**config.mk**
```make
export PLATFORM = ihp-sg13g2
export DESIGN_NAME = instr_fetch
export DESIGN_NICKNAME = d
export VERILOG_FILES = /design/src/rtl/riscv_pkg.sv /design/src/rtl/fetch_fifo.sv /design/src/rtl/instr_fetch.sv
export SDC_FILE = /design/constraint.sdc
export NUM_CORES = 1
export LEC_CHECK = 0
export ABC_CLOCK_PERIOD_IN_PS = 7700
export BUFFER_PORTS_ARGS = -buffer_cell sg13g2_buf_1
export CAP_MARGIN = 15
export CORE_UTILIZATION = 63
export CTS_BUF_LIST = sg13g2_buf_2 sg13g2_buf_4 sg13g2_buf_8
export CTS_CLUSTER_SIZE = 8
export DETAILED_ROUTE_END_ITERATION = 10
export GPL_TIMING_DRIVEN = 0
export PLACE_DENSITY_LB_ADDON = 0.08
export SYNTH_ARGS = -nofsm -noshare
export SYNTH_HDL_FRONTEND = slang
export SYNTH_SLANG_ARGS = --single-unit
```
**constraint.sdc**
```tcl
create_clock -name clk -period 7.7 [get_ports clk]
set_clock_uncertainty 0.2 [all_clocks]
set_input_delay 0 -clock clk [delete_from_list [all_inputs] [get_ports clk]]
set_output_delay 0 -clock clk [all_outputs]
set_load 0.005 [all_outputs]
```
**src/rtl/riscv_pkg.sv**
```systemverilog
// Shared RV32 front-end types and constants.
package riscv_pkg;

    localparam int unsigned XLEN = 32;
    localparam logic [XLEN-1:0] PC_STEP = 32'd4;
    localparam logic [XLEN-1:0] NOP_INSTR = 32'h0000_0013;

    typedef struct packed {
        logic [XLEN-1:0] pc;
        logic [XLEN-1:0] instr;
    } fetch_entry_t;

endpackage

```
**src/rtl/fetch_fifo.sv**
```systemverilog
// DEPTH-entry synchronous FIFO of fetched words with their PCs; flush beats push and pop.
module fetch_fifo
    import riscv_pkg::*;
#(
    parameter int unsigned DEPTH = 2
) (
    input  logic                          clk,
    input  logic                          rst,
    input  logic                          push,
    input  logic                          pop,
    input  logic                          flush,
    input  fetch_entry_t                  din,
    output fetch_entry_t                  head,
    output logic [$clog2(DEPTH):0]        count,
    output logic                          empty
);

    localparam int unsigned AW = $clog2(DEPTH);
    localparam int unsigned CW = AW + 1;

    fetch_entry_t  mem_q [DEPTH];
    fetch_entry_t  mem_d [DEPTH];
    logic [AW-1:0] wr_ptr_q, wr_ptr_d;
    logic [AW-1:0] rd_ptr_q, rd_ptr_d;
    logic [CW-1:0] count_q, count_d;
    logic          do_pop;

    always_comb begin
        mem_d    = mem_q;
        wr_ptr_d = wr_ptr_q;
        rd_ptr_d = rd_ptr_q;
        count_d  = count_q;
        do_pop   = pop && (count_q != '0);
        if (flush) begin
            wr_ptr_d = '0;
            rd_ptr_d = '0;
            count_d  = '0;
        end else begin
            if (push) begin
                mem_d[wr_ptr_q] = din;
                wr_ptr_d        = wr_ptr_q + AW'(1);
            end
            if (do_pop) begin
                rd_ptr_d = rd_ptr_q + AW'(1);
            end
            count_d = count_q + CW'(push) - CW'(do_pop);
        end
    end

    always_ff @(posedge clk or posedge rst) begin
        if (rst) begin
            for (int i = 0; i < DEPTH; i++) begin
                mem_q[i] <= '0;
            end
            wr_ptr_q <= '0;
            rd_ptr_q <= '0;
            count_q  <= '0;
        end else begin
            mem_q    <= mem_d;
            wr_ptr_q <= wr_ptr_d;
            rd_ptr_q <= rd_ptr_d;
            count_q  <= count_d;
        end
    end

    always_comb begin
        head  = mem_q[rd_ptr_q];
        count = count_q;
        empty = (count_q == '0);
    end

    // Upstream credit accounting guarantees a free slot for every push.
    no_overflow: assert property (@(posedge clk) disable iff (rst)
        !(push && !flush && !pop && (count_q == CW'(DEPTH))));

endmodule

```
**src/rtl/instr_fetch.sv**
```systemverilog
// Instruction fetch stage: credit-limited word requests, in-order responses buffered
// in a small FIFO toward decode, with redirect flushing buffered and in-flight fetches.
module instr_fetch
    import riscv_pkg::*;
#(
    parameter logic [31:0] RESET_PC = 32'h0000_0000,
    parameter int unsigned DEPTH    = 2
) (
    input  logic        clk,
    input  logic        rst,
    output logic        imem_req_valid,
    input  logic        imem_req_ready,
    output logic [31:0] imem_req_addr,
    input  logic        imem_rsp_valid,
    input  logic [31:0] imem_rsp_data,
    input  logic        redirect_valid,
    input  logic [31:0] redirect_pc,
    output logic        instr_valid,
    input  logic        instr_ready,
    output logic [31:0] instr,
    output logic [31:0] instr_pc
);

    localparam int unsigned CW = $clog2(DEPTH) + 1;
    localparam logic [CW-1:0] CNT_MAX = '1;

    logic [XLEN-1:0] fetch_pc_q, fetch_pc_d;
    logic [XLEN-1:0] rsp_pc_q, rsp_pc_d;
    logic [CW-1:0]   outstanding_q, outstanding_d;
    logic [CW-1:0]   drop_q, drop_d;

    logic [CW-1:0]   fifo_count;
    logic            fifo_empty;
    logic            fifo_push;
    logic            fifo_pop;
    fetch_entry_t    fifo_din;
    fetch_entry_t    fifo_head;

    logic [CW-1:0]   in_use;
    logic            has_credit;
    logic            req_fire;
    logic [XLEN-1:0] redirect_base;

    always_comb begin
        fetch_pc_d     = fetch_pc_q;
        rsp_pc_d       = rsp_pc_q;
        drop_d         = drop_q;
        fifo_push      = 1'b0;
        fifo_din.pc    = rsp_pc_q;
        fifo_din.instr = imem_rsp_data;
        redirect_base  = redirect_pc & ~32'd3;

        // Stale in-flight words still hold memory slots, so outstanding is also capped
        // at its counter range to keep drop exact across repeated redirects.
        in_use         = fifo_count + (outstanding_q - drop_q);
        has_credit     = (in_use < CW'(DEPTH)) && (outstanding_q != CNT_MAX);
        imem_req_valid = has_credit && !redirect_valid && !rst;
        imem_req_addr  = fetch_pc_q;
        req_fire       = imem_req_valid && imem_req_ready;
        outstanding_d  = outstanding_q + CW'(req_fire) - CW'(imem_rsp_valid);

        if (redirect_valid) begin
            fetch_pc_d = redirect_base;
            rsp_pc_d   = redirect_base;
            drop_d     = outstanding_q - CW'(imem_rsp_valid);
        end else begin
            if (req_fire) begin
                fetch_pc_d = fetch_pc_q + PC_STEP;
            end
            if (imem_rsp_valid) begin
                if (drop_q != '0) begin
                    drop_d = drop_q - CW'(1);
                end else begin
                    fifo_push = 1'b1;
                    rsp_pc_d  = rsp_pc_q + PC_STEP;
                end
            end
        end
    end

    always_ff @(posedge clk or posedge rst) begin
        if (rst) begin
            fetch_pc_q    <= RESET_PC;
            rsp_pc_q      <= RESET_PC;
            outstanding_q <= '0;
            drop_q        <= '0;
        end else begin
            fetch_pc_q    <= fetch_pc_d;
            rsp_pc_q      <= rsp_pc_d;
            outstanding_q <= outstanding_d;
            drop_q        <= drop_d;
        end
    end

    fetch_fifo #(
        .DEPTH (DEPTH)
    ) u_fifo (
        .clk   (clk),
        .rst   (rst),
        .push  (fifo_push),
        .pop   (fifo_pop),
        .flush (redirect_valid),
        .din   (fifo_din),
        .head  (fifo_head),
        .count (fifo_count),
        .empty (fifo_empty)
    );

    always_comb begin
        instr_valid = !fifo_empty;
        fifo_pop    = instr_valid && instr_ready;
        instr       = fifo_empty ? '0 : fifo_head.instr;
        instr_pc    = fifo_empty ? '0 : fifo_head.pc;
    end

endmodule

```
**ihp-sg13g2_excerpts/config.mk**
```make
# Some lines of ihp-sg13g2/config.mk
# The design's config.mk overrides what is set with ?=.
export DONT_USE_CELLS += \
sg13g2_lgcp_1 \
sg13g2_sighold \
sg13g2_slgcp_1 \
sg13g2_dfrbp_2
export CORE_MARGIN ?= 17.5
export PLACE_DENSITY ?= 0.65
export MIN_ROUTING_LAYER    ?= Metal2
export MAX_ROUTING_LAYER    ?= Metal5
```
**ihp-sg13g2_excerpts/tech.lef**
```lef
# Some lines of ihp-sg13g2/lef/sg13g2_tech.lef
LAYER Metal1
  TYPE ROUTING ;
  DIRECTION HORIZONTAL ;
  PITCH 0.42 ;
  WIDTH 0.16 ;
END Metal1
LAYER Metal2
  TYPE ROUTING ;
  DIRECTION VERTICAL ;
  PITCH 0.48 ;
  WIDTH 0.20 ;
END Metal2
LAYER Metal3
  TYPE ROUTING ;
  DIRECTION HORIZONTAL ;
  PITCH 0.42 ;
  WIDTH 0.20 ;
END Metal3
LAYER Metal4
  TYPE ROUTING ;
  DIRECTION VERTICAL ;
  PITCH 0.48 ;
  WIDTH 0.20 ;
END Metal4
LAYER Metal5
  TYPE ROUTING ;
  DIRECTION HORIZONTAL ;
  PITCH 0.42 ;
  WIDTH 0.20 ;
END Metal5
# Some lines of ihp-sg13g2/lef/sg13g2_stdcell.lef
SITE CoreSite
  CLASS CORE ;
  SIZE 0.48 BY 3.78 ;
END CoreSite
```
**ihp-sg13g2_excerpts/setRC.tcl**
```tcl
# Some lines of ihp-sg13g2/setRC.tcl
# kohm/um and pF/um, for estimates until the routed wires are extracted.
set_layer_rc -layer Metal2 -resistance 2.53519E-03 -capacitance 1.69121E-04
set_layer_rc -layer Metal3 -resistance 1.54329E-03 -capacitance 1.82832E-04
set_layer_rc -layer Metal4 -resistance 6.31424E-04 -capacitance 1.66454E-04
set_layer_rc -layer Metal5 -resistance 6.84051E-04 -capacitance 8.57431E-05
set_wire_rc -signal -resistance 2.07259E-03 -capacitance 1.73072E-04
set_wire_rc -clock -resistance 2.48603E-03 -capacitance 1.44812E-04
```
**ihp-sg13g2_excerpts/cells.lib**
```liberty
/* Parts of the Liberty data used for synthesis and timing (excerpt, values as in the source). It
   holds, for a selection of cell families, the type with the most instances after synthesis of the
   first run. It also covers part of the worst setup path after synthesis of the first run. Some of
   that path's arcs have their delay table, with only the index points near the path's slews and
   loads. Everything else is left out. */
/* ihp-sg13g2/lib/sg13g2_stdcell_typ_1p20V_25C.lib */
library (sg13g2_stdcell_typ_1p20V_25C) {
  delay_model : table_lookup;
  capacitive_load_unit (1,pf);
  leakage_power_unit : "1pW";
  time_unit : "1ns";
  voltage_unit : "1V";
  nom_temperature : 25;
  nom_voltage : 1.2;
  operating_conditions (sg13g2_stdcell_typ_1p20V_25C) {
    process : 1;
    temperature : 25;
    voltage : 1.2;
  }
  lu_table_template (TIMING_DELAY_7x7ds1) {
    variable_1 : input_net_transition;
    variable_2 : total_output_net_capacitance;
  }
  cell (sg13g2_a21oi_1) {
    area : 9.072;
    cell_leakage_power : 114.477;
    pin (Y) {
      direction : "output";
      function : "!((A1*A2)+B1)";
      max_capacitance : 0.3;
    }
    pin (A1) {
      direction : "input";
      capacitance : 0.00301392;
      rise_capacitance : 0.00298592;
      fall_capacitance : 0.00304192;
    }
    pin (A2) {
      direction : "input";
      capacitance : 0.00304949;
      rise_capacitance : 0.00309582;
      fall_capacitance : 0.00300316;
    }
    pin (B1) {
      direction : "input";
      capacitance : 0.00287829;
      rise_capacitance : 0.0029488;
      fall_capacitance : 0.00280779;
    }
  }
  cell (sg13g2_and4_1) {
    area : 14.5152;
    pin (X) {
      direction : "output";
      function : "(A*B*C*D)";
      max_capacitance : 0.3;
      timing () {
        related_pin : "C";
        timing_sense : positive_unate;
        timing_type : combinational;
        cell_rise (TIMING_DELAY_7x7ds1) {
          index_1 ("0.0186, 0.0966");
          index_2 ("0.001, 0.0234");
          values ( \
            "0.135677, 0.218892", \
            "0.163985, 0.247489" \
          );
        }
      }
    }
    pin (A) {
      direction : "input";
      capacitance : 0.00236977;
      rise_capacitance : 0.0023564;
      fall_capacitance : 0.00238314;
    }
    pin (B) {
      direction : "input";
      capacitance : 0.00249579;
      rise_capacitance : 0.00253026;
      fall_capacitance : 0.00246131;
    }
    pin (C) {
      direction : "input";
      capacitance : 0.00249119;
      rise_capacitance : 0.00253497;
      fall_capacitance : 0.00244741;
    }
    pin (D) {
      direction : "input";
      capacitance : 0.00249915;
      rise_capacitance : 0.00255237;
      fall_capacitance : 0.00244592;
    }
  }
  cell (sg13g2_buf_1) {
    area : 7.2576;
    cell_leakage_power : 110.317;
    pin (X) {
      direction : "output";
      function : "A";
      max_capacitance : 0.3;
    }
    pin (A) {
      direction : "input";
      capacitance : 0.00226339;
      rise_capacitance : 0.00229273;
      fall_capacitance : 0.00223405;
    }
  }
  cell (sg13g2_buf_2) {
    area : 9.072;
    pin (X) {
      direction : "output";
      function : "A";
      max_capacitance : 0.6;
      timing () {
        related_pin : "A";
        timing_sense : positive_unate;
        timing_type : combinational;
        cell_rise (TIMING_DELAY_7x7ds1) {
          index_1 ("0.0186, 0.0966");
          index_2 ("0.001, 0.0468");
          values ( \
            "0.0560683, 0.126202", \
            "0.0935084, 0.164723" \
          );
        }
      }
    }
    pin (A) {
      direction : "input";
      capacitance : 0.00261926;
      rise_capacitance : 0.002663;
      fall_capacitance : 0.00257552;
    }
  }
  cell (sg13g2_buf_4) {
    area : 14.5152;
    pin (X) {
      direction : "output";
      function : "A";
      max_capacitance : 1.2;
      timing () {
        related_pin : "A";
        timing_sense : positive_unate;
        timing_type : combinational;
        cell_rise (TIMING_DELAY_7x7ds1) {
          index_1 ("0.0186, 0.0966");
          index_2 ("0.001, 0.0936, 0.156");
          values ( \
            "0.0708627, 0.146472, 0.190494", \
            "0.112562, 0.189354, 0.233147" \
          );
        }
      }
    }
    pin (A) {
      direction : "input";
      capacitance : 0.00370215;
      rise_capacitance : 0.0038592;
      fall_capacitance : 0.00354511;
    }
  }
  cell (sg13g2_dfrbpq_1) {
    area : 48.9888;
    cell_leakage_power : 510.516;
    pin (Q) {
      direction : "output";
      function : "IQ";
      max_capacitance : 0.3;
      timing () {
        related_pin : "CLK";
        timing_sense : non_unate;
        timing_type : rising_edge;
        cell_rise (TIMING_DELAY_7x7ds1) {
          index_1 ("0.0186, 0.0966, 0.174");
          index_2 ("0.001, 0.0234, 0.039");
          values ( \
            "0.156312, 0.221556, 0.264872", \
            "0.193883, 0.259702, 0.303134", \
            "0.219552, 0.28525, 0.328671" \
          );
        }
      }
    }
    pin (CLK) {
      direction : "input";
      capacitance : 0.00276968;
      rise_capacitance : 0.00296935;
      fall_capacitance : 0.00253673;
    }
    pin (D) {
      direction : "input";
      capacitance : 0.00141962;
      rise_capacitance : 0.00140953;
      fall_capacitance : 0.00142972;
    }
    pin (RESET_B) {
      direction : "input";
      capacitance : 0.00508666;
      rise_capacitance : 0.00509659;
      fall_capacitance : 0.00507838;
    }
    ff (IQ,IQN) {
      clear : "RESET_B'";
      clocked_on : "CLK";
      next_state : "D";
    }
  }
  cell (sg13g2_mux2_1) {
    area : 18.144;
    cell_leakage_power : 246.339;
    pin (X) {
      direction : "output";
      function : "(!S*A0)+(S*A1)";
      max_capacitance : 0.3;
    }
    pin (A0) {
      direction : "input";
      capacitance : 0.00278055;
      rise_capacitance : 0.00282301;
      fall_capacitance : 0.00273808;
    }
    pin (A1) {
      direction : "input";
      capacitance : 0.00288461;
      rise_capacitance : 0.0029269;
      fall_capacitance : 0.00284232;
    }
    pin (S) {
      direction : "input";
      capacitance : 0.00505031;
      rise_capacitance : 0.00509659;
      fall_capacitance : 0.00500403;
    }
  }
  cell (sg13g2_nand2_1) {
    area : 7.2576;
    cell_leakage_power : 81.2456;
    pin (Y) {
      direction : "output";
      function : "!(A*B)";
      max_capacitance : 0.3;
    }
    pin (A) {
      direction : "input";
      capacitance : 0.00288593;
      rise_capacitance : 0.00292764;
      fall_capacitance : 0.00284422;
    }
    pin (B) {
      direction : "input";
      capacitance : 0.00297812;
      rise_capacitance : 0.00309603;
      fall_capacitance : 0.0028602;
    }
  }
  cell (sg13g2_nand4_1) {
    area : 10.8864;
    pin (Y) {
      direction : "output";
      function : "!(A*B*C*D)";
      max_capacitance : 0.3;
      timing () {
        related_pin : "D";
        timing_sense : negative_unate;
        timing_type : combinational;
        cell_fall (TIMING_DELAY_7x7ds1) {
          index_1 ("0.0186, 0.0966");
          index_2 ("0.001, 0.0234");
          values ( \
            "0.0829563, 0.26089", \
            "0.108794, 0.289985" \
          );
        }
      }
    }
    pin (A) {
      direction : "input";
      capacitance : 0.00287103;
      rise_capacitance : 0.00290247;
      fall_capacitance : 0.00283958;
    }
    pin (B) {
      direction : "input";
      capacitance : 0.00301034;
      rise_capacitance : 0.00310698;
      fall_capacitance : 0.00291369;
    }
    pin (C) {
      direction : "input";
      capacitance : 0.00302907;
      rise_capacitance : 0.00313842;
      fall_capacitance : 0.00291972;
    }
    pin (D) {
      direction : "input";
      capacitance : 0.00299934;
      rise_capacitance : 0.00312127;
      fall_capacitance : 0.00287742;
    }
  }
  cell (sg13g2_nor4_1) {
    area : 10.8864;
    pin (Y) {
      direction : "output";
      function : "!(A+B+C+D)";
      max_capacitance : 0.3;
      timing () {
        related_pin : "A";
        timing_sense : negative_unate;
        timing_type : combinational;
        cell_rise (TIMING_DELAY_7x7ds1) {
          index_1 ("0.0966, 0.174");
          index_2 ("0.001, 0.0234");
          values ( \
            "0.141161, 0.408673", \
            "0.158012, 0.427982" \
          );
        }
      }
    }
    pin (A) {
      direction : "input";
      capacitance : 0.00298675;
      rise_capacitance : 0.0029524;
      fall_capacitance : 0.00302109;
    }
    pin (B) {
      direction : "input";
      capacitance : 0.003003;
      rise_capacitance : 0.00299387;
      fall_capacitance : 0.00301212;
    }
    pin (C) {
      direction : "input";
      capacitance : 0.00297233;
      rise_capacitance : 0.00298617;
      fall_capacitance : 0.00295848;
    }
    pin (D) {
      direction : "input";
      capacitance : 0.00283259;
      rise_capacitance : 0.00292446;
      fall_capacitance : 0.00274073;
    }
  }
  cell (sg13g2_o21ai_1) {
    area : 9.072;
    pin (Y) {
      direction : "output";
      function : "!((A1+A2)*B1)";
      max_capacitance : 0.3;
      timing () {
        related_pin : "A2";
        timing_sense : negative_unate;
        timing_type : combinational;
        cell_fall (TIMING_DELAY_7x7ds1) {
          index_1 ("0.0186, 0.0966, 0.174");
          index_2 ("0.001, 0.0234");
          values ( \
            "0.0393224, 0.133673", \
            "0.0625656, 0.168741", \
            "0.0752713, 0.197652" \
          );
        }
      }
    }
    pin (A1) {
      direction : "input";
      capacitance : 0.00337155;
      rise_capacitance : 0.00346418;
      fall_capacitance : 0.00327892;
    }
    pin (A2) {
      direction : "input";
      capacitance : 0.0033406;
      rise_capacitance : 0.00352754;
      fall_capacitance : 0.00315366;
    }
    pin (B1) {
      direction : "input";
      capacitance : 0.00320963;
      rise_capacitance : 0.00329962;
      fall_capacitance : 0.00311964;
    }
  }
}
```
The excerpt's cells in the synthesized netlist of the first run
{"cell": "dfrbpq_1", "count": 192, "area_um2": 9405.8}
{"cell": "mux2_1", "count": 140, "area_um2": 2540.2}
{"cell": "nand2_1", "count": 115, "area_um2": 834.6}
{"cell": "a21oi_1", "count": 73, "area_um2": 662.3}
{"cell": "buf_1", "count": 61, "area_um2": 442.7}
{"cell": "o21ai_1", "count": 41, "area_um2": 372.0}
{"cell": "nand4_1", "count": 25, "area_um2": 272.2}
{"cell": "buf_4", "count": 7, "area_um2": 101.6}
{"cell": "nor4_1", "count": 6, "area_um2": 65.3}
{"cell": "buf_2", "count": 5, "area_um2": 45.4}
{"cell": "and4_1", "count": 3, "area_um2": 43.5}
{"cell": "types not in the excerpt (24)", "count": 274, "area_um2": 2837.6}
{"cell": "total", "count": 942, "area_um2": 17623.1}

Slew, load and delay along the worst setup path after synthesis of the first run
Ideal clock, no wire load.
{"block": "synth_path_start", "path_kind": "register to register", "launch_clock_arrival_ns": 0.0000}
{"cell": "dfrbpq_1", "pins": "CLK -> Q", "edge_in_out": "rise -> rise", "in_slew_ns": 0.0000, "output_load_pF": 0.0216, "cell_delay_ns": 0.2073}
{"cell": "and3_1", "pins": "A -> X", "edge_in_out": "rise -> rise", "in_slew_ns": 0.0963, "output_load_pF": 0.0027, "cell_delay_ns": 0.1272}
{"cell": "buf_2", "pins": "A -> X", "edge_in_out": "rise -> rise", "in_slew_ns": 0.0325, "output_load_pF": 0.0156, "cell_delay_ns": 0.0851}
{"cell": "nand4_1", "pins": "D -> Y", "edge_in_out": "rise -> fall", "in_slew_ns": 0.0437, "output_load_pF": 0.0091, "cell_delay_ns": 0.1559}
{"cell": "nor4_1", "pins": "A -> Y", "edge_in_out": "fall -> rise", "in_slew_ns": 0.1420, "output_load_pF": 0.0057, "cell_delay_ns": 0.2074}
{"cell": "and3_1", "pins": "C -> X", "edge_in_out": "rise -> rise", "in_slew_ns": 0.1649, "output_load_pF": 0.0039, "cell_delay_ns": 0.1602}
{"cell": "buf_4", "pins": "A -> X", "edge_in_out": "rise -> rise", "in_slew_ns": 0.0384, "output_load_pF": 0.0276, "cell_delay_ns": 0.1033}
{"cell": "and4_1", "pins": "C -> X", "edge_in_out": "rise -> rise", "in_slew_ns": 0.0451, "output_load_pF": 0.0035, "cell_delay_ns": 0.1547}
{"cell": "o21ai_1", "pins": "A2 -> Y", "edge_in_out": "rise -> fall", "in_slew_ns": 0.0425, "output_load_pF": 0.0014, "cell_delay_ns": 0.0483}
{"block": "synth_capture", "arrival_time_ns": 1.2494, "required_time_ns": 7.3781, "slack_ns": 6.1287}

==> results of run 1 <==
metrics by stage:
step / instance area (µm²) / hold slack [ns] / util / std cells / setup slack, ns
final: 21690 / 0.04681 / 0.8012 / 1307 / 5.378
after global routing: 21690 / 0.02848 / 0.8012 / 1307 / 5.168
after CTS: 21690 / 0.02772 / 0.8012 / 1307 / 5.439
after detailed placement: 19420 / -0.01510 / 0.7174 / 1190 / 5.617
after global placement: 18810 / -0.01863 / 0.6947 / 1105 / 2.740
after floorplan: 17650 / -0.1713 / - / 945 / 4.035
final timing paths:
path | cells past startpoint | from | to | slack [ns]
worst max-delay path | 11 | drop_q[1] | imem_req_valid | 5.38
worst min-delay path | 4 | redirect_pc[14] | rsp_pc_q[14] | 0.05
worst max register to register | 11 | drop_q[1] | imem_req_addr[4] | 5.55
worst min register to register | 1 | u_fifo.mem_q[109] | u_fifo.mem_q[109] | 0.12
max in group asynchronous | 7 | rst | u_fifo.mem_q[103] | 6.23
min in group asynchronous | 4 | rst | u_fifo.mem_q[61] | 0.34
synth_stat cells, drive strengths merged:
| master | instances |
|---|---|
| nand3b | 6 |
| nand4 | 25 |
| xnor2 | 19 |
| inv | 18 |
| and2 | 14 |
| a21o | 4 |
| nand2 | 116 |
| xor2 | 23 |
| mux2 | 140 |
| a221oi | 3 |
| a22oi | 4 |
| and4 | 3 |
| tielo | 1 |
| o21ai | 41 |
| dfrbpq | 192 |
| and3 | 6 |
| buf | 79 |
| nand2b | 65 |
| or2 | 2 |
| nor3 | 6 |
| nor4 | 7 |
| or3 | 4 |
| nor2b | 11 |
| a21oi | 73 |
| nand3 | 52 |
| or4 | 1 |
| nor2 | 27 |
sequential cells by signal, indices dropped and copies added (netlist names):
register	cells
drop_q	2
u_fifo.wr_ptr_q	1
u_fifo.count	2
u_fifo.rd_ptr_q	1
outstanding_q	2
u_fifo.mem_q	124
imem_req_addr	30
rsp_pc_q	30
logic make-up after synthesis:
group | synth area share
flip-flops | 0.5337
AO/OA/AOI/OAI | 0.06650
other | 0.0004118
AND/OR/NAND/NOR | 0.1723
buffers and inverters | 0.04829
XOR/XNOR | 0.03459
multiplexers | 0.1441
critical path: stages, from the launching register on:
cell and delay [ns]:
dfrbpq_1 0.19, buf_8 0.08, xnor2_1 0.28, a21oi_1 0.09, a21oi_1 0.15, buf_8 0.12
buf_1 0.16, buf_4 0.15, buf_1 0.19, nand4_1 0.14, nor3_1 0.13, buf_1 0.13
power by group through the flow:
stage	Combinational [µW]	Sequential, µW	Clock (µW)
floorplan	456	1930	0
global placement	585	1960	0
detailed placement	630	1950	0
CTS	658	1940	744
global route	726	1970	784
finish	664	1940	741
per-layer routing:
layer / wire (µm) / vias to the layer above
Metal5: 50 / -
Metal4: 1875 / 8
Metal3: 17540 / 283
Metal2: 20080 / 3882
Metal1: - / 4112
cell type report:
class,count,area (µm²),share of cell area
tie cells,4,29.03,0.001338
inverters,18,97.98,0.004517
repair buffers,313,2889,0.1332
clock buffers,49,1156,0.05329
multi-input cells,652,7359,0.3393
flip-flops and latches,192,9406,0.4337
plain buffers,79,753.0,0.03472
==> results by group, run 1 <==
Global route
  • Metal3 global-route usage: 0.1981
  • Total track usage: 0.1280
  • Metal2 Track Usage GR: 0.3206
  • Overflow after GRT: 0
  • Vias in the first global route: 8455
  • Initial antenna violation count: 0
  • Most Crowded Layer GR: Metal2
  • Metal4 Usage GRT: 0.007444
  • Largest net degree at the start of global routing: 17
  • Global-route wire length before repair: 60840 µm

Job
  • Max_cap viols: 0

Route
  • Drt first pass iters: 4
  • Drt initial violations: 454
  • Final wirelength: 39550 µm
  • Vias per cell: 6.339
  • DR vias: 8285
  • Wire per inst: 30.26 µm
  • Drt drc: 0
  • Antenna-violating nets left: 0

Clocking
  • # clock sinks: 192
  • # H-tree levels: 5
  • Clk root buf: buf_8
  • Latest clock arrival within the worst-skew pair: 0.31 ns
  • Cts repair resizes: 0
  • TritonCTS Buffers: 49
  • CTS clk-pin slew, worst paths: 0.03 ns
  • Post-CTS Setup Inserts: 0
  • CTS max path bufs: 3
  • CTS tree: done
  • Hold_buf cts: 68

Floorplanning
  • Ports: 168
  • Well Taps: 0
  • Initial Util: 0.6510
  • Die area: 40910 µm²
  • Die height: 202.3 µm
  • Core area: 27070 µm²
  • FP Rows: 43
  • Die width: 202.3 µm

Timing
  • Setup tns final: 0 ns
  • Max-slew violation count: 0
  • Max-fanout violation count: 1
  • Final worst path period share: 0.3016
  • Final min period: 2.322 ns
  • Setup-failing EPs final: 0
  • Slew of the pin with the lowest slew margin: 0.3461 ns
  • RSZ-0062 raised after global routing: no
  • Fmax achieved: 0.4307 GHz
  • Max_slew headroom: 0.8620
  • Endpoints failing hold: 0

Logic synthesis
  • Post-synth top area cell: dfrbpq_1
  • Sequential fraction of the synthesis area: 0.5337
  • Cell count after synthesis: 942
  • Synth top area share: 0.5337
  • Yosys warns: 1
  • Synthesized area per cell: 18.71 µm²
  • Netlist cell types: 35
  • Yosys reg bits: 192
  • Synthesized cell area: 17620 µm²
  • Synth area leaders: dfrbpq_1, mux2_1, nand2_1, a21oi_1, nand2b_1

Cells and area
  • Area overhead of the layout relative to synthesis: 23.07%
  • Most frequent cells in the layout: buf_1, dfrbpq_1, mux2_1
  • Antenna fix cells: 0
  • Fillers: 1011
  • # nets final: 1379
  • Most common cell after layout, fill and taps aside: buf_1
  • Share of layout cells above drive strength 1: 0.05509

Worst setup path
  • WP data arrival: 2.12 ns
  • CP Class: reg -> out
  • Req. time, crit path: 7.50 ns
  • CP Launch Type: flop
  • Crit. End Element: output port
  • Crit-path max FO: 8

Power
  • Power Internal: 2643 µW
  • Net Sw Power: 706.7 µW
  • Reg power frac: 0.580
  • Peak VDD IR: 1.116 mV
  • Switching part of the total power: 0.2110
  • Lkg Pwr: 0.5066 µW
  • Comb pwr share: 0.198
  • Total power: 3350 µW
  • PwrDens: 154.4 nW/µm²
  • Clk pwr share: 0.221

Placed design
  • Routability cong.: 0.5525
  • HPWL Detailed: 29010 µm
  • Port Buf Inserts: 160

Status
  • Failing checks: max-fanout violations
  • Outcome: complete, but fails checks

Hold path
  • Worst hold-check path type: in -> reg
Power figures use the tool's default switching activity.
==> run 2: changes to the inputs <==
--- a/config.mk
+++ b/config.mk
@@ -5,10 +5,10 @@
 export SDC_FILE = /design/constraint.sdc
 export NUM_CORES = 1
 export LEC_CHECK = 0
-export ABC_CLOCK_PERIOD_IN_PS = 7700
+export ABC_CLOCK_PERIOD_IN_PS = 1900
 export BUFFER_PORTS_ARGS = -buffer_cell sg13g2_buf_1
 export CAP_MARGIN = 15
-export CORE_UTILIZATION = 63
+export CORE_UTILIZATION = 52
 export CTS_BUF_LIST = sg13g2_buf_2 sg13g2_buf_4 sg13g2_buf_8
 export CTS_CLUSTER_SIZE = 8
 export DETAILED_ROUTE_END_ITERATION = 10
==> constraint.sdc (replaced) <==
create_clock -name clk -period 1.9 [get_ports clk]
set_clock_uncertainty 0.2 [all_clocks]
set_input_delay 0 -clock clk [delete_from_list [all_inputs] [get_ports clk]]
set_output_delay 0 -clock clk [all_outputs]
set_load 0.005 [all_outputs]
==> run 2 against run 1 <==
Compared with the run above:
- the flow still finishes with violations (max-fanout violations)
- sequential share of layout area shrank 0.90 points
- flip-flop and latch count is the same
- utilization shrank 14 points
- die area grew 17%
- final cell count grew 1.5%
- setup slack lost 5.3 ns
- largest power group unchanged
- via count shrank 2.0%
- critical path depth shrank 3
- power grew to 4.1 times the previous value
- highest routed layer is now Metal4
- worst hold slack lost 0.014 ns
- non-clock buffer count grew 19
- wire length grew 0.72%
==> results by group, run 2 (synthesized netlist as in run 1, its figures left out) <==
Global route
  • Initial antenna violation count: 0 (unchanged)
  • Global-route wire length before repair: 60440 µm (-0.65%)
  • Largest net degree at the start of global routing: 17 (unchanged)
  • Total track usage: 0.1094 (-0.01855)
  • Vias in the first global route: 8569 (+1.3%)
  • Overflow after GRT: 0 (unchanged)

Clocking
  • CTS max path bufs: 3 (unchanged)
  • # H-tree levels: 5 (unchanged)
  • Latest clock arrival within the worst-skew pair: 0.31 ns (about the same)
  • # clock sinks: 192 (unchanged)
  • TritonCTS Buffers: 49 (unchanged)
  • Clk root buf: buf_8
  • CTS tree: done
  • CTS clk-pin slew, worst paths: 0.03 ns (about the same)

Cells and area
  • Reg with most FFs: u_fifo.mem_q
  • Area overhead of the layout relative to synthesis: 25.70%
  • Share of layout cells above drive strength 1: 0.08371 (+0.02862)
  • Antenna fix cells: 0 (unchanged)
  • Most frequent cells in the layout: buf_1, dfrbpq_1, mux2_1
  • Largest register FFs: 124 (unchanged)
  • Fillers: 1577 (+56%)
  • Core Util, Final: 0.6658 (-0.1353)
  • Most common cell after layout, fill and taps aside: buf_1
  • # nets final: 1398 (+1.4%)

Worst setup path
  • Crit path buf inv count: 2 (-4)
  • WP data arrival: 1.80 ns (-0.32 ns)
  • CP Class: reg -> reg
  • Crit-path max FO: 4 (-4)
  • Critical-path top delay cell: nor3_1
  • Max stage delay on crit path: 0.28 ns (about the same)
  • Crit-path cells: and4_1 > buf_1 > nand3_1 > buf_1 > nor3_1 > nand3_1 > o21ai_1 > nand3_1
  • CP Launch Type: flop
  • Most frequent CP cell: nand3_1
  • Top delay family on crit path: simple AND/OR/NAND/NOR gates
  • Crit. End Element: flop
  • Req. time, crit path: 1.88 ns (-5.62 ns)

Floorplanning
  • Initial Util: 0.5297 (-0.1212)
  • Die width: 219.1 µm (+8.3%)
  • Die height: 219.1 µm (+8.3%)
  • Well Taps: 0 (unchanged)
  • Die area: 48000 µm² (+17%)
  • Core area: 33270 µm² (+23%)
  • FP Rows: 48 (+12%)
  • Ports: 168 (unchanged)

Timing
  • Max_slew headroom: 0.8689 (+0.006926)
  • Fmax achieved: 0.5482 GHz
  • Endpoints failing hold: 0 (unchanged)
  • Setup-failing EPs final: 0 (unchanged)
  • Final min period: 1.824 ns
  • Max-slew violation count: 0 (unchanged)
  • Hold Worst Slack: 0.03307 ns (-0.01373 ns)
  • Final worst path period share: 0.9601
  • Max-fanout violation count: 1 (unchanged)
  • RSZ-0062 raised after global routing: yes
  • Slew of the pin with the lowest slew margin: 0.3288 ns (-0.01737 ns)
  • Setup tns final: 0 ns (unchanged)

Route
  • DR WL Metal3: 18180 µm (+3.7%)
  • Vias per cell: 6.124 (-3.4%)
  • Metal2 Routed Length: 20390 µm (+1.5%)
  • Drt first pass iters: 4 (unchanged)
  • Drt drc: 0 (unchanged)
  • DR vias: 8121 (-2.0%)
  • Routed wl Metal4: 1263 µm (-33%)
  • Drt initial violations: 395 (-13%)
  • Antenna-violating nets left: 0 (unchanged)
  • Final wirelength: 39840 µm (+0.72%)
  • Wire per inst: 30.04 µm (-0.72%)

Power
  • Peak VDD IR: 8.761 mV (+690%)
  • PwrDens: 623.9 nW/µm² (+300%)
  • Total power: 13820 µW (+310%)
  • Lkg Pwr: 0.8553 µW (+69%)

Status
  • Failing checks: max-fanout violations
  • Outcome: complete, but fails checks

Placed design
  • Routability cong.: 0.5224 (-5.4%)
  • HPWL Detailed: 29770 µm (+2.6%)
  • Port Buf Inserts: 160 (unchanged)

Job
  • Max_cap viols: 0 (unchanged)

Hold path
  • Worst hold-check path type: in -> out
-- run 2: repair_timing --
item / CTS / global route
setup endpoints to repair: 118 / 133
resized for setup: 26 / 34
pin swaps: 5 / 19
hold buffers: 68 / 0
endpoints found under the hold margin: 132 / 0
setup buffers: 8 / 11
-- run 2: path summary, 6_finish.rpt --
check / start / to / slack (ns) / depth (start not counted)
hold / removal: rst / imem_req_valid / 0.03 / 3
setup / recovery: imem_req_addr[4] / imem_req_addr[23] / 0.08 / 8
min in group asynchronous: rst / u_fifo.mem_q[74] / 0.06 / 4
max in group asynchronous: rst / u_fifo.mem_q[29] / 0.57 / 7
setup reg to reg: imem_req_addr[4] / imem_req_addr[23] / 0.08 / 8
hold reg to reg: u_fifo.mem_q[53] / u_fifo.mem_q[53] / 0.11 / 1
-- run 2: worst register-to-register path: stages, from the launching register on --
cell	delay, ns
dfrbpq_1	0.22
and4_1	0.17
buf_1	0.11
nand3_1	0.18
buf_1	0.14
nor3_1	0.28
nand3_1	0.18
o21ai_1	0.12
nand3_1	0.10
-- run 2: final cells by class --
type | instances | area, µm² | share of cell area
Buffer | 78 | 785.6 | 0.03547
Sequential cell | 192 | 9408 | 0.4247
Tie cell | 4 | 29.03 | 0.001311
Multi-Input combinational cell | 652 | 7383 | 0.3333
Clock buffer | 49 | 1156 | 0.05217
Timing Repair Buffer | 333 | 3288 | 0.1484
Inverter | 18 | 103.4 | 0.004669
-- run 2: where the power goes --
group,switching (µW),internal (µW)
registers,505,7360
logic,1270,1670
clock network,1130,1890
total,2900,10900
-- run 2: layer usage --
layer   vias to the layer above  track usage  share of wire
Metal5                        -            0              0
Metal3                      173       0.1751           0.46
Metal2                     3789       0.2694           0.51
Metal4                        0     0.003119          0.032
Metal1                     4159            -              -
-- run 2: metrics by stage --
| step | instances | worst slack [ns] | instance area [µm²] |
|---|---|---|---|
| final | 1326 | 0.07585 | 22150 |
| after global routing | 1326 | -0.03118 | 22150 |
| after CTS | 1316 | -0.01074 | 21830 |
| after detailed placement | 1191 | -0.2396 | 19440 |
| after global placement | 1105 | 0.1075 | 18810 |
| after floorplan | 945 | 0.3287 | 17650 |
==> run 3: changes to the inputs <==
--- a/config.mk
+++ b/config.mk
@@ -5,15 +5,16 @@
 export SDC_FILE = /design/constraint.sdc
 export NUM_CORES = 1
 export LEC_CHECK = 0
-export ABC_CLOCK_PERIOD_IN_PS = 1900
+export ABC_CLOCK_PERIOD_IN_PS = 2300
 export BUFFER_PORTS_ARGS = -buffer_cell sg13g2_buf_1
 export CAP_MARGIN = 15
-export CORE_UTILIZATION = 52
+export CORE_UTILIZATION = 63
 export CTS_BUF_LIST = sg13g2_buf_2 sg13g2_buf_4 sg13g2_buf_8
 export CTS_CLUSTER_SIZE = 8
 export DETAILED_ROUTE_END_ITERATION = 10
 export GPL_TIMING_DRIVEN = 0
 export PLACE_DENSITY_LB_ADDON = 0.08
+export SKIP_LAST_GASP = 1
 export SYNTH_ARGS = -nofsm -noshare
 export SYNTH_HDL_FRONTEND = slang
 export SYNTH_SLANG_ARGS = --single-unit
==> constraint.sdc (replaced) <==
create_clock -name clk -period 2.3 [get_ports clk]
set_clock_uncertainty 0.2 [all_clocks]
set_input_delay 0 -clock clk [delete_from_list [all_inputs] [get_ports clk]]
set_output_delay 0 -clock clk [all_outputs]
set_load 0.005 [all_outputs]
==> run 3 against run 2 <==
Compared with the run above:
- the run still ends with max-fanout violations unresolved
- design area shrank 2.1%
- sequential power decreased by 17%
- setup slack better by 0.088 ns
- clock power decreased by 17%
- critical endpoint is now imem_req_valid
- highest routed layer is now Metal5
==> results by group, run 3 (synthesized netlist as in run 1, its figures left out) <==
Worst setup path
  • Crit-path cells: buf_4 > buf_1 > nand3b_1 > a21oi_1 > a21oi_1 > buf_8 > buf_1 > buf_4 > buf_2 > nand4_1 > nor3_1 > buf_1
  • Req. time, crit path: 2.10 ns (+0.22 ns)
  • Crit. End Element: output port
  • CP Launch Type: flop
  • R2r setup slk: 0.21 ns (+0.13 ns)
  • Worst reg-to-reg path cell count: 10 (+2)
  • RR Endpoint: u_fifo.mem_q[30]
  • Critical-path top delay cell: dfrbpq_1
  • Most frequent CP cell: buf_1
  • Crit-path max FO: 8 (+4)
  • CP startpoint: outstanding_q[1]
  • Crit path buf inv count: 7 (+5)
  • Reg-to-Reg Start: drop_q[0]
  • Top delay family on crit path: buffers and inverters
  • CP Class: reg -> out
  • Max stage delay on crit path: 0.17 ns (-0.11 ns)
  • WP data arrival: 1.94 ns (+0.14 ns)

Cells and area
  • Core Util, Final: 0.8012 (+0.1354)
  • Post-route cell area: 21690 µm² (-2.1%)
  • Reg area: 9406 µm² (about the same)
  • Antenna fix cells: 0 (unchanged)
  • Largest register FFs: 124 (unchanged)
  • Reg with most FFs: u_fifo.mem_q
  • Final Instance Count excl. Fillers: 1308 (-1.4%)
  • Area of the multi-input gates: 7359 µm² (-0.32%)
  • Area overhead of the layout relative to synthesis: 23.08%
  • Most frequent cells in the layout: buf_1, dfrbpq_1, mux2_1
  • Most common cell after layout, fill and taps aside: buf_1
  • # nets final: 1380 (-1.3%)
  • Fillers: 1021 (-35%)
  • Share of layout cells above drive strength 1: 0.05657 (-0.02714)

Route
  • Wire per inst: 30.25 µm (+0.69%)
  • Drt initial violations: 442 (+12%)
  • Metal2 Routed Length: 20290 µm (-0.50%)
  • Antenna-violating nets left: 0 (unchanged)
  • DR WL Metal3: 17690 µm (-2.7%)
  • Final wirelength: 39570 µm (-0.68%)
  • Vias per cell: 6.313 (+3.1%)
  • DR vias: 8258 (+1.7%)
  • Drt first pass iters: 4 (unchanged)
  • Drt drc: 0 (unchanged)
  • Routed wl Metal4: 1587 µm (+26%)

Global route
  • Total track usage: 0.1271 (+0.01773)
  • Overflow after GRT: 0 (unchanged)
  • Initial antenna violation count: 0 (unchanged)
  • Global-route wire length before repair: 60520 µm (+0.12%)
  • Largest net degree at the start of global routing: 17 (unchanged)
  • Vias in the first global route: 8481 (-1.0%)

Timing
  • Final setup margin: 0.1636 ns (+0.08772 ns)
  • Max_slew headroom: 0.8633 (-0.005607)
  • Final min period: 2.136 ns
  • Final worst path period share: 0.9289
  • Max-fanout violation count: 1 (unchanged)
  • Setup tns final: 0 ns (unchanged)
  • Fmax achieved: 0.4681 GHz
  • Max-slew violation count: 0 (unchanged)
  • RSZ-0062 raised after global routing: no
  • Slew of the pin with the lowest slew margin: 0.3428 ns (+0.01406 ns)
  • Endpoints failing hold: 0 (unchanged)
  • Setup-failing EPs final: 0 (unchanged)

Floorplanning
  • Ports: 168 (unchanged)
  • Die height: 202.3 µm (-7.7%)
  • Die width: 202.3 µm (-7.7%)
  • Core area: 27070 µm² (-19%)
  • Die area: 40910 µm² (-15%)
  • FP Rows: 43 (-10%)
  • Initial Util: 0.6510 (+0.1212)
  • Well Taps: 0 (unchanged)

Job
  • Max_cap viols: 0 (unchanged)

Placed design
  • Cell Count Post-Placement: 1190 (-0.084%)
  • HPWL Detailed: 29140 µm (-2.1%)
  • Post-Place Cell Area: 19430 µm² (about the same)
  • Routability cong.: 0.5651 (+8.2%)
  • Worst slack, placed: 0.2160 ns (+0.4556 ns)
  • Port Buf Inserts: 160 (unchanged)

Clocking
  • Latest clock arrival within the worst-skew pair: 0.31 ns (about the same)
  • CTS max path bufs: 3 (unchanged)
  • Clk root buf: buf_8
  • CTS tree: done
  • TritonCTS Buffers: 49 (unchanged)
  • CTS clk-pin slew, worst paths: 0.03 ns (about the same)
  • # clock sinks: 192 (unchanged)
  • # H-tree levels: 5 (unchanged)

Status
  • Outcome: complete, but fails checks
  • Failing checks: max-fanout violations

Power
  • Lkg Pwr: 0.5069 µW (-41%)
  • Peak VDD IR: 6.725 mV (-23%)
  • PwrDens: 518.3 nW/µm² (-17%)

Hold path
  • Hold endpoint: imem_req_valid
  • Worst hold-check path type: in -> out
  • Hold path depth: 3 (unchanged)
  • Min-delay src: rst
==> run 3: where the power goes <==
part | switching [µW] | total (µW) | internal, µW
clock | 936 | 2500 | 1560
combinational | 1030 | 2240 | 1210
sequential | 428 | 6510 | 6080
total | 2390 | 11200 | 8850
==> run 3: worst register-to-register path: stages, from the launching register on <==
cell and delay [ns]:
dfrbpq_1 0.17, buf_4 0.09, nand2b_1 0.12, nor2_1 0.08
buf_2 0.10, buf_1 0.19, and3_1 0.18, buf_2 0.15
buf_1 0.17, buf_1 0.30, mux2_1 0.23
==> run 3: timing repair <==
item                       CTS  global route
hold endpoints to repair   131             0
hold buffers                67             0
resized for setup            0             1
setup buffers                0             2
setup endpoints to repair    0             1
==> run 3: through the flow <==
step,hold WS [ns],total power (µW)
after global placement,-0.01520,8490
after global routing,0.02440,11640
after CTS,0.01539,11200
final,0.009781,11240
after detailed placement,-0.01417,8635
after floorplan,-0.1713,7940
==> run 3: worst max path at each step <==
stage	slack, ns	to	cells past startpoint
after global routing	0.006	imem_req_valid	11
after global placement	-0.51	u_fifo.mem_q[23]	2
after floorplan	0.24	drop_q[0]	1
after detailed placement	0.22	imem_req_addr[18]	11
after CTS	0.04	imem_req_valid	11
final	0.16	imem_req_valid	12
==> run 3: per-layer routing <==
layer	part of all wire	GRT usage	up-vias
Metal2	0.51	0.3166	3906
Metal3	0.45	0.1985	225
Metal4	0.040	0.007121	2
Metal1	-	-	4125
Metal5	0.00013	0	-
==> run 3: area by class of cell <==
type / count / area share
Inverter: 18 / 0.004601
Multi-Input combinational cell: 652 / 0.3393
Sequential cell: 192 / 0.4336
Timing Repair Buffer: 314 / 0.1332
Clock buffer: 49 / 0.05328
Buffer: 79 / 0.03471
Tie cell: 4 / 0.001338
